### src/rtl/token_msg_gate.sv
// token_msg_gate: message-framing gate for a forward-token stream.
// Tokens inside an acquire..release message pass through with one cycle of
// latency; tokens outside a message are dropped and flagged as orphans, and an
// acquire inside an open message is forwarded and flagged as nesting.
// Optional feature macro: TOKEN_MSG_GATE_LEN_CNT_EN adds an 8-bit saturating
// payload-word counter and the O_msg_len output.

package token_msg_gate_pkg;
    localparam int DATA_W = 8;

    typedef struct packed {
        logic              v;
        logic              a;
        logic              r;
        logic [DATA_W-1:0] data;
    } FTk_t;
endpackage

module token_msg_gate
    import token_msg_gate_pkg::*;
(
    input  logic       clock,
    input  logic       reset,
    input  FTk_t       I_FTk,
    output logic       O_Nack,
    output FTk_t       O_FTk,
    input  logic       I_Nack,
    output logic       O_busy,
    output logic       O_err_orphan,
    output logic       O_err_nest
`ifdef TOKEN_MSG_GATE_LEN_CNT_EN
    ,
    output logic [7:0] O_msg_len
`endif
);

    typedef enum logic {
        IDLE = 1'b0,
        MSG  = 1'b1
    } state_t;

    state_t state_q;
    state_t state_d;

    logic hold;
    logic consumed;
    logic is_acq;
    logic is_rls;
    logic fwd;
    logic orphan_d;
    logic nest_d;

    // Handshake: a token on I_FTk with v=1 is consumed on a rising edge unless
    // O_Nack is 1 in that cycle. O_Nack is raised only when downstream stalls
    // (I_Nack=1) while O_FTk holds a valid token; an empty output register
    // never stalls, so I_Nack alone does not block upstream.
    assign hold     = I_Nack & O_FTk.v;
    assign O_Nack   = hold;
    assign consumed = I_FTk.v & ~hold;

    assign is_acq = I_FTk.v &  I_FTk.a & ~I_FTk.r;
    assign is_rls = I_FTk.v &  I_FTk.a &  I_FTk.r;

    // O_busy is the state register itself, so it doubles as the FSM debug view.
    assign O_busy = (state_q == MSG);

    // Next-state, forward decision and error detection for the consumed token.
    always_comb begin
        state_d  = state_q;
        fwd      = 1'b0;
        orphan_d = 1'b0;
        nest_d   = 1'b0;
        if (consumed) begin
            case (state_q)
                IDLE: begin
                    if (is_acq) begin
                        fwd     = 1'b1;
                        state_d = MSG;
                    end else begin
                        orphan_d = 1'b1;
                    end
                end
                MSG: begin
                    fwd = 1'b1;
                    if (is_acq) begin
                        nest_d = 1'b1;
                    end else if (is_rls) begin
                        state_d = IDLE;
                    end
                end
                default: state_d = IDLE;
            endcase
        end
    end

    // State, output token register and one-cycle error pulses.
    // During a hold the token stays put and no new error can be raised.
    always_ff @(posedge clock or negedge reset) begin
        if (!reset) begin
            state_q      <= IDLE;
            O_FTk        <= '0;
            O_err_orphan <= 1'b0;
            O_err_nest   <= 1'b0;
        end else if (!hold) begin
            state_q      <= state_d;
            O_FTk        <= fwd ? I_FTk : '0;
            O_err_orphan <= orphan_d;
            O_err_nest   <= nest_d;
        end else begin
            O_err_orphan <= 1'b0;
            O_err_nest   <= 1'b0;
        end
    end

`ifdef TOKEN_MSG_GATE_LEN_CNT_EN
    logic       is_data;
    logic [7:0] len_cnt;

    assign is_data = I_FTk.v & ~I_FTk.a & ~I_FTk.r;

    // Payload word counter: cleared by an opening acquire (not a nested one),
    // saturates at 255, latched into O_msg_len when the release is consumed.
    always_ff @(posedge clock or negedge reset) begin
        if (!reset) begin
            len_cnt   <= 8'd0;
            O_msg_len <= 8'd0;
        end else if (consumed) begin
            if (state_q == IDLE && is_acq) begin
                len_cnt <= 8'd0;
            end else if (state_q == MSG && is_data && len_cnt != 8'hFF) begin
                len_cnt <= len_cnt + 8'd1;
            end
            if (state_q == MSG && is_rls) begin
                O_msg_len <= len_cnt;
            end
        end
    end
`endif

endmodule

### config.mk
export PLATFORM = asap7
export DESIGN_NAME = token_msg_gate
export DESIGN_NICKNAME = d
export VERILOG_FILES = /design/src/rtl/token_msg_gate.sv
export SDC_FILE = /design/constraint.sdc
export NUM_CORES = 1
export LEC_CHECK = 0
export BUFFER_PORTS_ARGS = -buffer_cell BUFx2_ASAP7_75t_R
export CAP_MARGIN = 30
export CELL_PAD_IN_SITES_DETAIL_PLACEMENT = 1
export CELL_PAD_IN_SITES_GLOBAL_PLACEMENT = 1
export CORE_MARGIN = 1.2
export CORE_UTILIZATION = 30
export CORNER = TC
export CTS_BUF_LIST = BUFx16f_ASAP7_75t_R
export DETAILED_ROUTE_END_ITERATION = 12
export PLACE_DENSITY = 0.71
export SLEW_MARGIN = 20
export SYNTH_ARGS = -nofsm -noshare
export SYNTH_HDL_FRONTEND = slang
export SYNTH_SLANG_ARGS = --single-unit
### constraint.sdc
# times in ps, capacitances in fF
create_clock -name clock -period 210 [get_ports clock]
set_input_delay 21 -clock clock [delete_from_list [all_inputs] [get_ports clock]]
set_output_delay 21 -clock clock [all_outputs]
set_load 2 [all_outputs]
==> flow_summary_export.csv, run 1 <==
group,metric,value,unit
final_layout,layout-drive-gt1-share,41.0,%
detailed_routing,vias,709,
worst_setup_path,r2r-end,"O_FTk[4]",
worst_setup_path,r2r-start,"O_busy",
detailed_routing,finalWirelength,210,um
detailed_routing,avgViaCountPerCell,5.14,
worst_setup_path,start_kind,"flip-flop",
clocking,htreeDepth,1,
yosys,yosysWarningCount,1,
clocking,path_clk_slew,9,ps
timing,max_slew.worst_pin.slew,88.3,ps
yosys,syn_area,9.13,um2
floorplan,start_util,32.6,%
floorplan,num_rows,19,
floorplan,die_x,7.92,um
clocking,cts_resized,0,
floorplan,dieArea,62.6,um2
detailed_routing,wirelength_m2,66,um
timing,drv_slew,0,
run,maxCapViolCount,0,
power,total_power,259,uW
worst_setup_path,crit_type,"flip-flop to primary output",
yosys,synth.distinct_cells,17,
floorplan,die_y,7.92,um
power,static-leakage-power,8.94,nW
status,status,"finished, final reports clean",
worst_setup_path,critPathBufInv,2,
placement,io_buffers,28,
yosys,synth.yosys.seq_area_share,58.1,%
worst_setup_path,worstRegToRegCells,2,
worst_setup_path,cp_top_family,"flip-flops",
timing,fin_crit,203,ps
detailed_routing,dr.pass1.iters,2,
timing,fin_ws,6.56,ps
worst_setup_path,slowest_delay,75,ps
worst_setup_path,cp.required,189,ps
final_layout,fin_cells,138,
worst_setup_path,worst_path_max_delay_cell,"DFFASRHQNx1",
global_route,grt.total_usage,4.43,%
timing,fmaxAchievable,4920,MHz
timing,setup_viol,0,
timing,hold_ws,7.85,ps
timing,setup_tns,0,ps
placement,finalWeightedCongestion,0.446,
timing,slew_headroom,72.4,%
clocking,holdBufCountCts,1,
clocking,cts.path.max_buffers,2,
detailed_routing,m4RoutedLength,12,um
clocking,postCtsSetupRepairBufs,0,
yosys,avgSynthCellArea,0.163,um2
floorplan,io_pins,29,
final_layout,antennaDiodeCount,0,
clocking,numCtsBuffers,3,
clocking,cts_tree,"done",
detailed_routing,drc,0,
timing,hold_violations,0,
yosys,syn_inst,56,
power,power_density,19000,mW/mm2
worst_setup_path,cp_data_arrival_time,182,ps
detailed_routing,dr.first_iter.drc_count,10,
timing,fin_crit_sh,96.9,%
final_layout,area_growth,49.5,%
yosys,ys_ff_latch,14,
placement,dp_cells,133,
timing,skew,1.41,ps
global_route,first_global_vias,749,
worst_setup_path,critPathCaptureType,"primary output",
worst_setup_path,crit_chain,"INVx4, AND2x4, BUFx2",
global_route,grt_max_degree,15,
global_route,overflow,0,
clocking,worstSkewPairLatency,35,ps
power,vdd_ir_drop_max,8660,uV
timing,rsz0062_at_grt,"false",
global_route,grt_pass1_wl,334,um
final_layout,fillers,191,
clocking,cts.sinks,14,
placement,dp_hpwl,167,um
detailed_routing,wl_per_cell,1.52,um
final_layout,nets,115,
worst_setup_path,path_max_fanout,11,
min_path,hold_path.class,"input pin to async pin",
detailed_routing,m3_length,103,um
detailed_routing,detail-route-antenna-nets,0,
floorplan,coreArea,28.0,um2
worst_setup_path,rrSetupSlack,26,ps
clocking,clockRootBuffer,"BUFx16f",
placement,pre_cts_ws,27.8,ps
routing by layer:
metal,GRT usage [%],vias up,share of wire (%)
M1,-,265,-
M2,7.86,379,31
M3,8.96,40,49
M4,1.50,25,5.7
M5,3.50,0,13
M6,0,0,0
M7,0,-,0
final cells by class:
| class | instances | area [um2] | share of cell area (%) |
|---|---|---|---|
| Clock inverter | 1 | 0.0583 | 0.427 |
| Timing Repair Buffer | 29 | 2.11 | 15.5 |
| Tap cell | 38 | 1.11 | 8.12 |
| Multi-Input combinational cell | 23 | 2.68 | 19.7 |
| Tie cell | 14 | 0.612 | 4.49 |
| Clock buffer | 3 | 0.962 | 7.05 |
| Sequential cell | 14 | 5.31 | 38.9 |
| Inverter | 16 | 0.802 | 5.88 |
registers in the layout, indices dropped and copies added, names as in the netlist:
name and cells:
O_err_nest 1, O_err_orphan 1, O_busy 1, O_FTk 11
cell usage after synthesis:
cell         number  area (um2)
DFFASRHQNx1      14        5.31
INVx1            14       0.612
AO32x1            9        1.05
AO21x1            3       0.262
OA211x2           3       0.350
BUFx6f            2       0.292
AND2x2            1      0.0875
AND2x4            1       0.146
AOI21x1           1       0.117
AOI221x1          1       0.204
INVx4             1      0.0875
INVx5             1       0.102
NAND2x1           1      0.0875
NOR3x1            1       0.160
OA21x2            1       0.102
OAI21x1           1       0.117
TIEHIx1           1      0.0437
through the flow:
step / util [%] / area, um2
floorplan: - / 9.70
global placement: 44.9 / 12.6
detailed placement: 44.9 / 12.6
CTS: 48.8 / 13.6
global route: 48.8 / 13.6
finish: 48.8 / 13.6
worst max path at each step:
stage              start        to  slack (ps)  depth (start not counted)
2_1_floorplan  O_FTk[10]  O_FTk[2]          34                          4
3_3_place_gp      O_busy  O_FTk[6]          31                          2
3_5_place_dp      O_busy  O_FTk[6]          28                          2
4_1_cts        O_FTk[10]    O_Nack           7                          3
5_1_grt        O_FTk[10]    O_Nack         0.5                          3
6_report       O_FTk[10]    O_Nack           7                          3
layout by cell type, fill, tap and decap left out:
master and n:
AND2x2 1, AND2x4 1, AO21x1 3, AO32x1 9
AOI21x1 1, AOI221x1 1, BUFx16f 3, BUFx2 29
DFFASRHQNx1 14, INVx1 14, INVx2 1, INVx4 1
INVx5 1, NAND2x1 1, NOR3x1 1, OA211x2 3
OA21x2 1, OAI21x1 1, TIEHIx1 14
power breakdown:
group / internal, mW / switching, mW / leakage, nW
sequential: 0.0679 / 0.00676 / 2.23
clock: 0.0999 / 0.0350 / 1.59
combinational: 0.0220 / 0.0273 / 5.13
total: 0.190 / 0.0691 / 8.94
kinds of logic (layout without fill, tap and decap cells):
group                  count (synthesis)  count (layout)  synth area share [%]
DFF                                   14              14                  58.1
and+or+nand+nor                        4               4                  5.27
other                                  1              14                 0.479
buffers and inverters                 18              49                  12.0
AOI/OAI and AO/OA                     19              19                  24.1
No activity file was read; power rests on OpenSTA's default activity.
==> run 2, diff against run 1 <==
--- a/config.mk
+++ b/config.mk
@@ -10,11 +10,12 @@
 export CELL_PAD_IN_SITES_DETAIL_PLACEMENT = 1
 export CELL_PAD_IN_SITES_GLOBAL_PLACEMENT = 1
 export CORE_MARGIN = 1.2
-export CORE_UTILIZATION = 30
+export CORE_UTILIZATION = 25
 export CORNER = TC
 export CTS_BUF_LIST = BUFx16f_ASAP7_75t_R
+export CTS_CLUSTER_DIAMETER = 20
 export DETAILED_ROUTE_END_ITERATION = 12
-export PLACE_DENSITY = 0.71
+export PLACE_DENSITY = 0.62
 export SLEW_MARGIN = 20
 export SYNTH_ARGS = -nofsm -noshare
 export SYNTH_HDL_FRONTEND = slang
==> run 2 against run 1 <==
Compared with the run above: wire length rose by 1.4%; utilization fell by 8.4 points; clock skew fell by 0.27 ps; largest cell class unchanged.
==> flow_summary_export.csv, run 2 (same netlist as run 1, synthesis figures left out) <==
group,metric,value,unit
clocking,cts_resized,0,
worst_setup_path,cp_data_arrival_time,182,ps
clocking,worstSkewPairLatency,35,ps
detailed_routing,detail-route-antenna-nets,0,
floorplan,die_y,8.44,um
worst_setup_path,endpoint,"O_Nack",
timing,rsz0062_at_grt,"false",
global_route,grt.total_usage,4.12,%
placement,finalWeightedCongestion,0.473,
clocking,cts_tree,"done",
clocking,cts.path.max_buffers,2,
detailed_routing,finalWirelength,213,um
detailed_routing,wl_per_cell,1.51,um
clocking,path_clk_slew,9,ps
timing,slew_headroom,72.7,%
power,static-leakage-power,8.89,nW
placement,dp_cells,137,
worst_setup_path,cp.required,189,ps
timing,skew,1.14,ps
worst_setup_path,crit_type,"flip-flop to primary output",
global_route,grt_pass1_wl,360,um
clocking,cts.sinks,14,
floorplan,coreArea,34.0,um2
clocking,clockRootBuffer,"BUFx16f",
timing,setup_tns,0,ps
floorplan,dieArea,71.3,um2
timing,fmaxAchievable,4920,MHz
worst_setup_path,rrSetupSlack,27,ps
run,maxCapViolCount,0,
detailed_routing,dr.pass1.iters,2,
floorplan,io_pins,29,
final_layout,fillers,221,
clocking,numCtsBuffers,3,
detailed_routing,dr.first_iter.drc_count,23,
detailed_routing,drc,0,
status,status,"finished, final reports clean",
worst_setup_path,cp_top_family,"flip-flops",
timing,hold_violations,0,
floorplan,start_util,26.9,%
timing,drv_slew,0,
final_layout,nets,115,
worst_setup_path,slowest_delay,75,ps
worst_setup_path,critical_path.startpoint,"O_FTk[10]",
worst_setup_path,worst_path_max_delay_cell,"DFFASRHQNx1",
power,total_power,255,uW
final_layout,largest_reg_flops,11,
power,vdd_ir_drop_max,5000,uV
detailed_routing,vias,691,
power,power_density,18600,mW/mm2
worst_setup_path,r2r-start,"O_busy",
worst_setup_path,path_max_fanout,11,
worst_setup_path,critPathBufInv,2,
final_layout,antennaDiodeCount,0,
timing,fin_crit,203,ps
final_layout,fin_cells,141,
floorplan,num_rows,21,
final_layout,mostFrequentLayoutCell,"BUFx2",
detailed_routing,avgViaCountPerCell,4.90,
global_route,grt_max_degree,15,
worst_setup_path,crit_chain,"INVx4, AND2x4, BUFx2",
worst_setup_path,critPathCaptureType,"primary output",
final_layout,layout_common_cells,"BUFx2, DFFASRHQNx1, TIEHIx1, INVx1, AO32x1",
global_route,overflow,0,
timing,hold_ws,6.81,ps
timing,fin_crit_sh,96.8,%
final_layout,area_growth,50.2,%
timing,max_slew.worst_pin.slew,87.2,ps
worst_setup_path,r2r-end,"O_FTk[2]",
min_path,hold_path.class,"input pin to async pin",
placement,io_buffers,28,
timing,setup_viol,0,
placement,dp_hpwl,170,um
floorplan,die_x,8.44,um
final_layout,layout-drive-gt1-share,40.4,%
worst_setup_path,path_depth,3,
global_route,first_global_vias,782,
clocking,htreeDepth,1,
worst_setup_path,worstRegToRegCells,2,
final_layout,top_register,"O_FTk",
worst_setup_path,start_kind,"flip-flop",
[run 2: metrics by stage]
| stage | area, um2 | worst slack (ps) | utilization [%] |
|---|---|---|---|
| floorplan | 9.70 | 34.2 | - |
| CTS | 13.7 | 6.43 | 40.3 |
| global route | 13.7 | 0.452 | 40.3 |
| finish | 13.7 | 6.75 | 40.3 |
| detailed placement | 12.7 | 24.1 | 37.3 |
| global placement | 12.7 | 28.8 | 37.3 |
[run 2: report_power, final]
group | switching (mW) | internal (mW)
Combinational | 0.0271 | 0.0220
Clock | 0.0322 | 0.0986
Sequential | 0.00673 | 0.0679
Total | 0.0661 | 0.189
[run 2: what timing repair did]
| item | CTS | global route |
|---|---|---|
| hold endpoints to repair | 14 | 0 |
| setup buffers | 0 | 0 |
| hold buffers | 1 | 0 |
| endpoints found under the setup margin | 0 | 0 |
[run 2: worst min path at each step]
stage               slack, ps  startpoint       end
floorplan                -0.2       reset  O_FTk[0]
global placement           29       reset  O_FTk[6]
detailed placement         30       reset  O_FTk[6]
CTS                         9       reset  O_FTk[6]
global route               10       reset  O_FTk[6]
finish                      7       reset  O_FTk[6]
[run 2: cell type report]
type / count / area [um2] / share of cell area [%]
sequential: 14 / 5.31 / 38.7
multi-input combinational: 23 / 2.68 / 19.6
timing repair buffer: 29 / 2.11 / 15.4
tap: 42 / 1.22 / 8.94
clock buffer: 3 / 0.962 / 7.02
inverter: 16 / 0.802 / 5.85
tie: 14 / 0.612 / 4.47
[run 2: per-layer routing]
layer  wire length (um)  global-route usage [%]
M6                    0                       0
M5                   19                    2.05
M4                   15                    1.79
M3                   99                    8.31
M2                   77                    8.12
M7                    0                       0
==> run 3, diff against run 2 <==
--- a/config.mk
+++ b/config.mk
@@ -5,7 +5,6 @@
 export SDC_FILE = /design/constraint.sdc
 export NUM_CORES = 1
 export LEC_CHECK = 0
-export BUFFER_PORTS_ARGS = -buffer_cell BUFx2_ASAP7_75t_R
 export CAP_MARGIN = 30
 export CELL_PAD_IN_SITES_DETAIL_PLACEMENT = 1
 export CELL_PAD_IN_SITES_GLOBAL_PLACEMENT = 1
@@ -15,7 +14,8 @@
 export CTS_BUF_LIST = BUFx16f_ASAP7_75t_R
 export CTS_CLUSTER_DIAMETER = 20
 export DETAILED_ROUTE_END_ITERATION = 12
-export PLACE_DENSITY = 0.62
+export DONT_BUFFER_PORTS = 1
+export PLACE_DENSITY = 0.53
 export SLEW_MARGIN = 20
 export SYNTH_ARGS = -nofsm -noshare
 export SYNTH_HDL_FRONTEND = slang
==> run 3 against run 2 <==
Compared with the run above: combinational power fell by 17%; sequential power fell by 1%; maximum frequency rose by 7.3%; clock-buffer cell count did not move; critical endpoint is now O_FTk[8]; highest routed layer unchanged.
==> flow_summary_export.csv, run 3 (same netlist as run 1, synthesis figures left out) <==
group,metric,value,unit
floorplan,start_util,26.9,%
placement,pre_cts_ws,34.7,ps
placement,finalWeightedCongestion,0.488,
detailed_routing,dr.first_iter.drc_count,8,
timing,setup_viol,0,
clocking,htreeDepth,1,
global_route,first_global_vias,663,
floorplan,dieArea,71.3,um2
clocking,postCtsSetupRepairBufs,0,
worst_setup_path,crit_type,"flip-flop to flip-flop",
timing,skew,1.63,ps
global_route,grt_pass1_wl,328,um
clocking,cts_resized,0,
final_layout,area_growth,39.0,%
global_route,grt_max_degree,15,
min_path,hold_path.class,"input pin to flip-flop",
timing,max_slew.worst_pin.slew,67.4,ps
timing,slew_headroom,79.0,%
clocking,cts_tree,"done",
power,total_power,249,uW
power,power_density,19600,mW/mm2
placement,dp_cells,110,
timing,fmaxAchievable,5280,MHz
worst_setup_path,cp.required,241,ps
clocking,worstSkewPairLatency,36,ps
final_layout,antennaDiodeCount,0,
timing,rsz0062_at_grt,"false",
global_route,overflow,0,
power,vdd_ir_drop_max,4470,uV
final_layout,top_register,"O_FTk",
timing,fin_crit_sh,90.2,%
final_layout,layout_common_cells,"DFFASRHQNx1, TIEHIx1, INVx1, BUFx2, AO32x1",
global_route,grt.total_usage,3.82,%
timing,hold_violations,0,
floorplan,io_pins,29,
timing,fin_crit,189,ps
final_layout,largest_reg_flops,11,
placement,io_buffers,0,
final_layout,final_core_util,37.3,%
placement,dp_hpwl,155,um
placement,placedInstanceArea,10.7,um2
clocking,holdBufCountCts,13,
detailed_routing,dr.pass1.iters,2,
clocking,numCtsBuffers,3,
detailed_routing,vias,659,
timing,drv_slew,0,
clocking,cts.sinks,14,
detailed_routing,detail-route-antenna-nets,0,
floorplan,num_rows,21,
clocking,cts.path.max_buffers,2,
worst_setup_path,cp_data_arrival_time,220,ps
worst_setup_path,rrSetupSlack,21,ps
clocking,clockRootBuffer,"BUFx16f",
clocking,path_clk_slew,9,ps
final_layout,layout-drive-gt1-share,30.6,%
detailed_routing,finalWirelength,212,um
floorplan,die_x,8.44,um
final_layout,fin_area,12.7,um2
run,maxCapViolCount,0,
worst_setup_path,path_max_fanout,4,
final_layout,fin_cells,127,
worst_setup_path,critPathCaptureType,"flip-flop",
detailed_routing,avgViaCountPerCell,5.19,
timing,hold_ws,0.850,ps
final_layout,nets,100,
status,status,"finished, final reports clean",
detailed_routing,wl_per_cell,1.67,um
timing,fin_ws,20.6,ps
floorplan,die_y,8.44,um
timing,setup_tns,0,ps
power,static-leakage-power,7.61,nW
floorplan,coreArea,34.0,um2
worst_setup_path,start_kind,"flip-flop",
detailed_routing,drc,0,
==> run 3: worst paths after layout <==
kind                       depth (start not counted)     start          to
setup / recovery                                   4    O_busy    O_FTk[8]
hold / removal                                     2  I_FTk[8]  O_err_nest
setup reg to reg                                   4    O_busy    O_FTk[8]
hold reg to reg                                    2  O_FTk[6]    O_FTk[6]
max in group asynchronous                          2     reset    O_FTk[3]
min in group asynchronous                          2     reset    O_FTk[8]
==> run 3: final cells by class <==
class / count / area (um2)
Clock inverter: 1 / 0.0583
Fill cell: 199 / 21.3
Multi-Input combinational cell: 23 / 2.68
Inverter: 16 / 0.802
Clock buffer: 3 / 0.962
Tap cell: 42 / 1.22
Tie cell: 14 / 0.612
Sequential cell: 14 / 5.31
Timing Repair Buffer: 14 / 1.04
==> run 3: worst max-delay path, stage by stage, from the launching register on <==
cell,delay [ps]
DFFASRHQNx1,82
INVx5,14
OA211x2,39
AO32x1,30
BUFx2,19
==> run 3: power by group <==
part / switching [mW] / internal [mW]
clock network: 0.0344 / 0.0998
registers: 0.00572 / 0.0679
logic: 0.0251 / 0.0157
==> run 3: layer usage <==
metal  GRT usage, %  up-vias  routed length, um
M7                0        -                  0
M6                0        0                  0
M5             2.55        0                 25
M4             2.21       24                 18
M3             7.53       43                 98
M2             6.70      357                 71
M1                -      235                  -
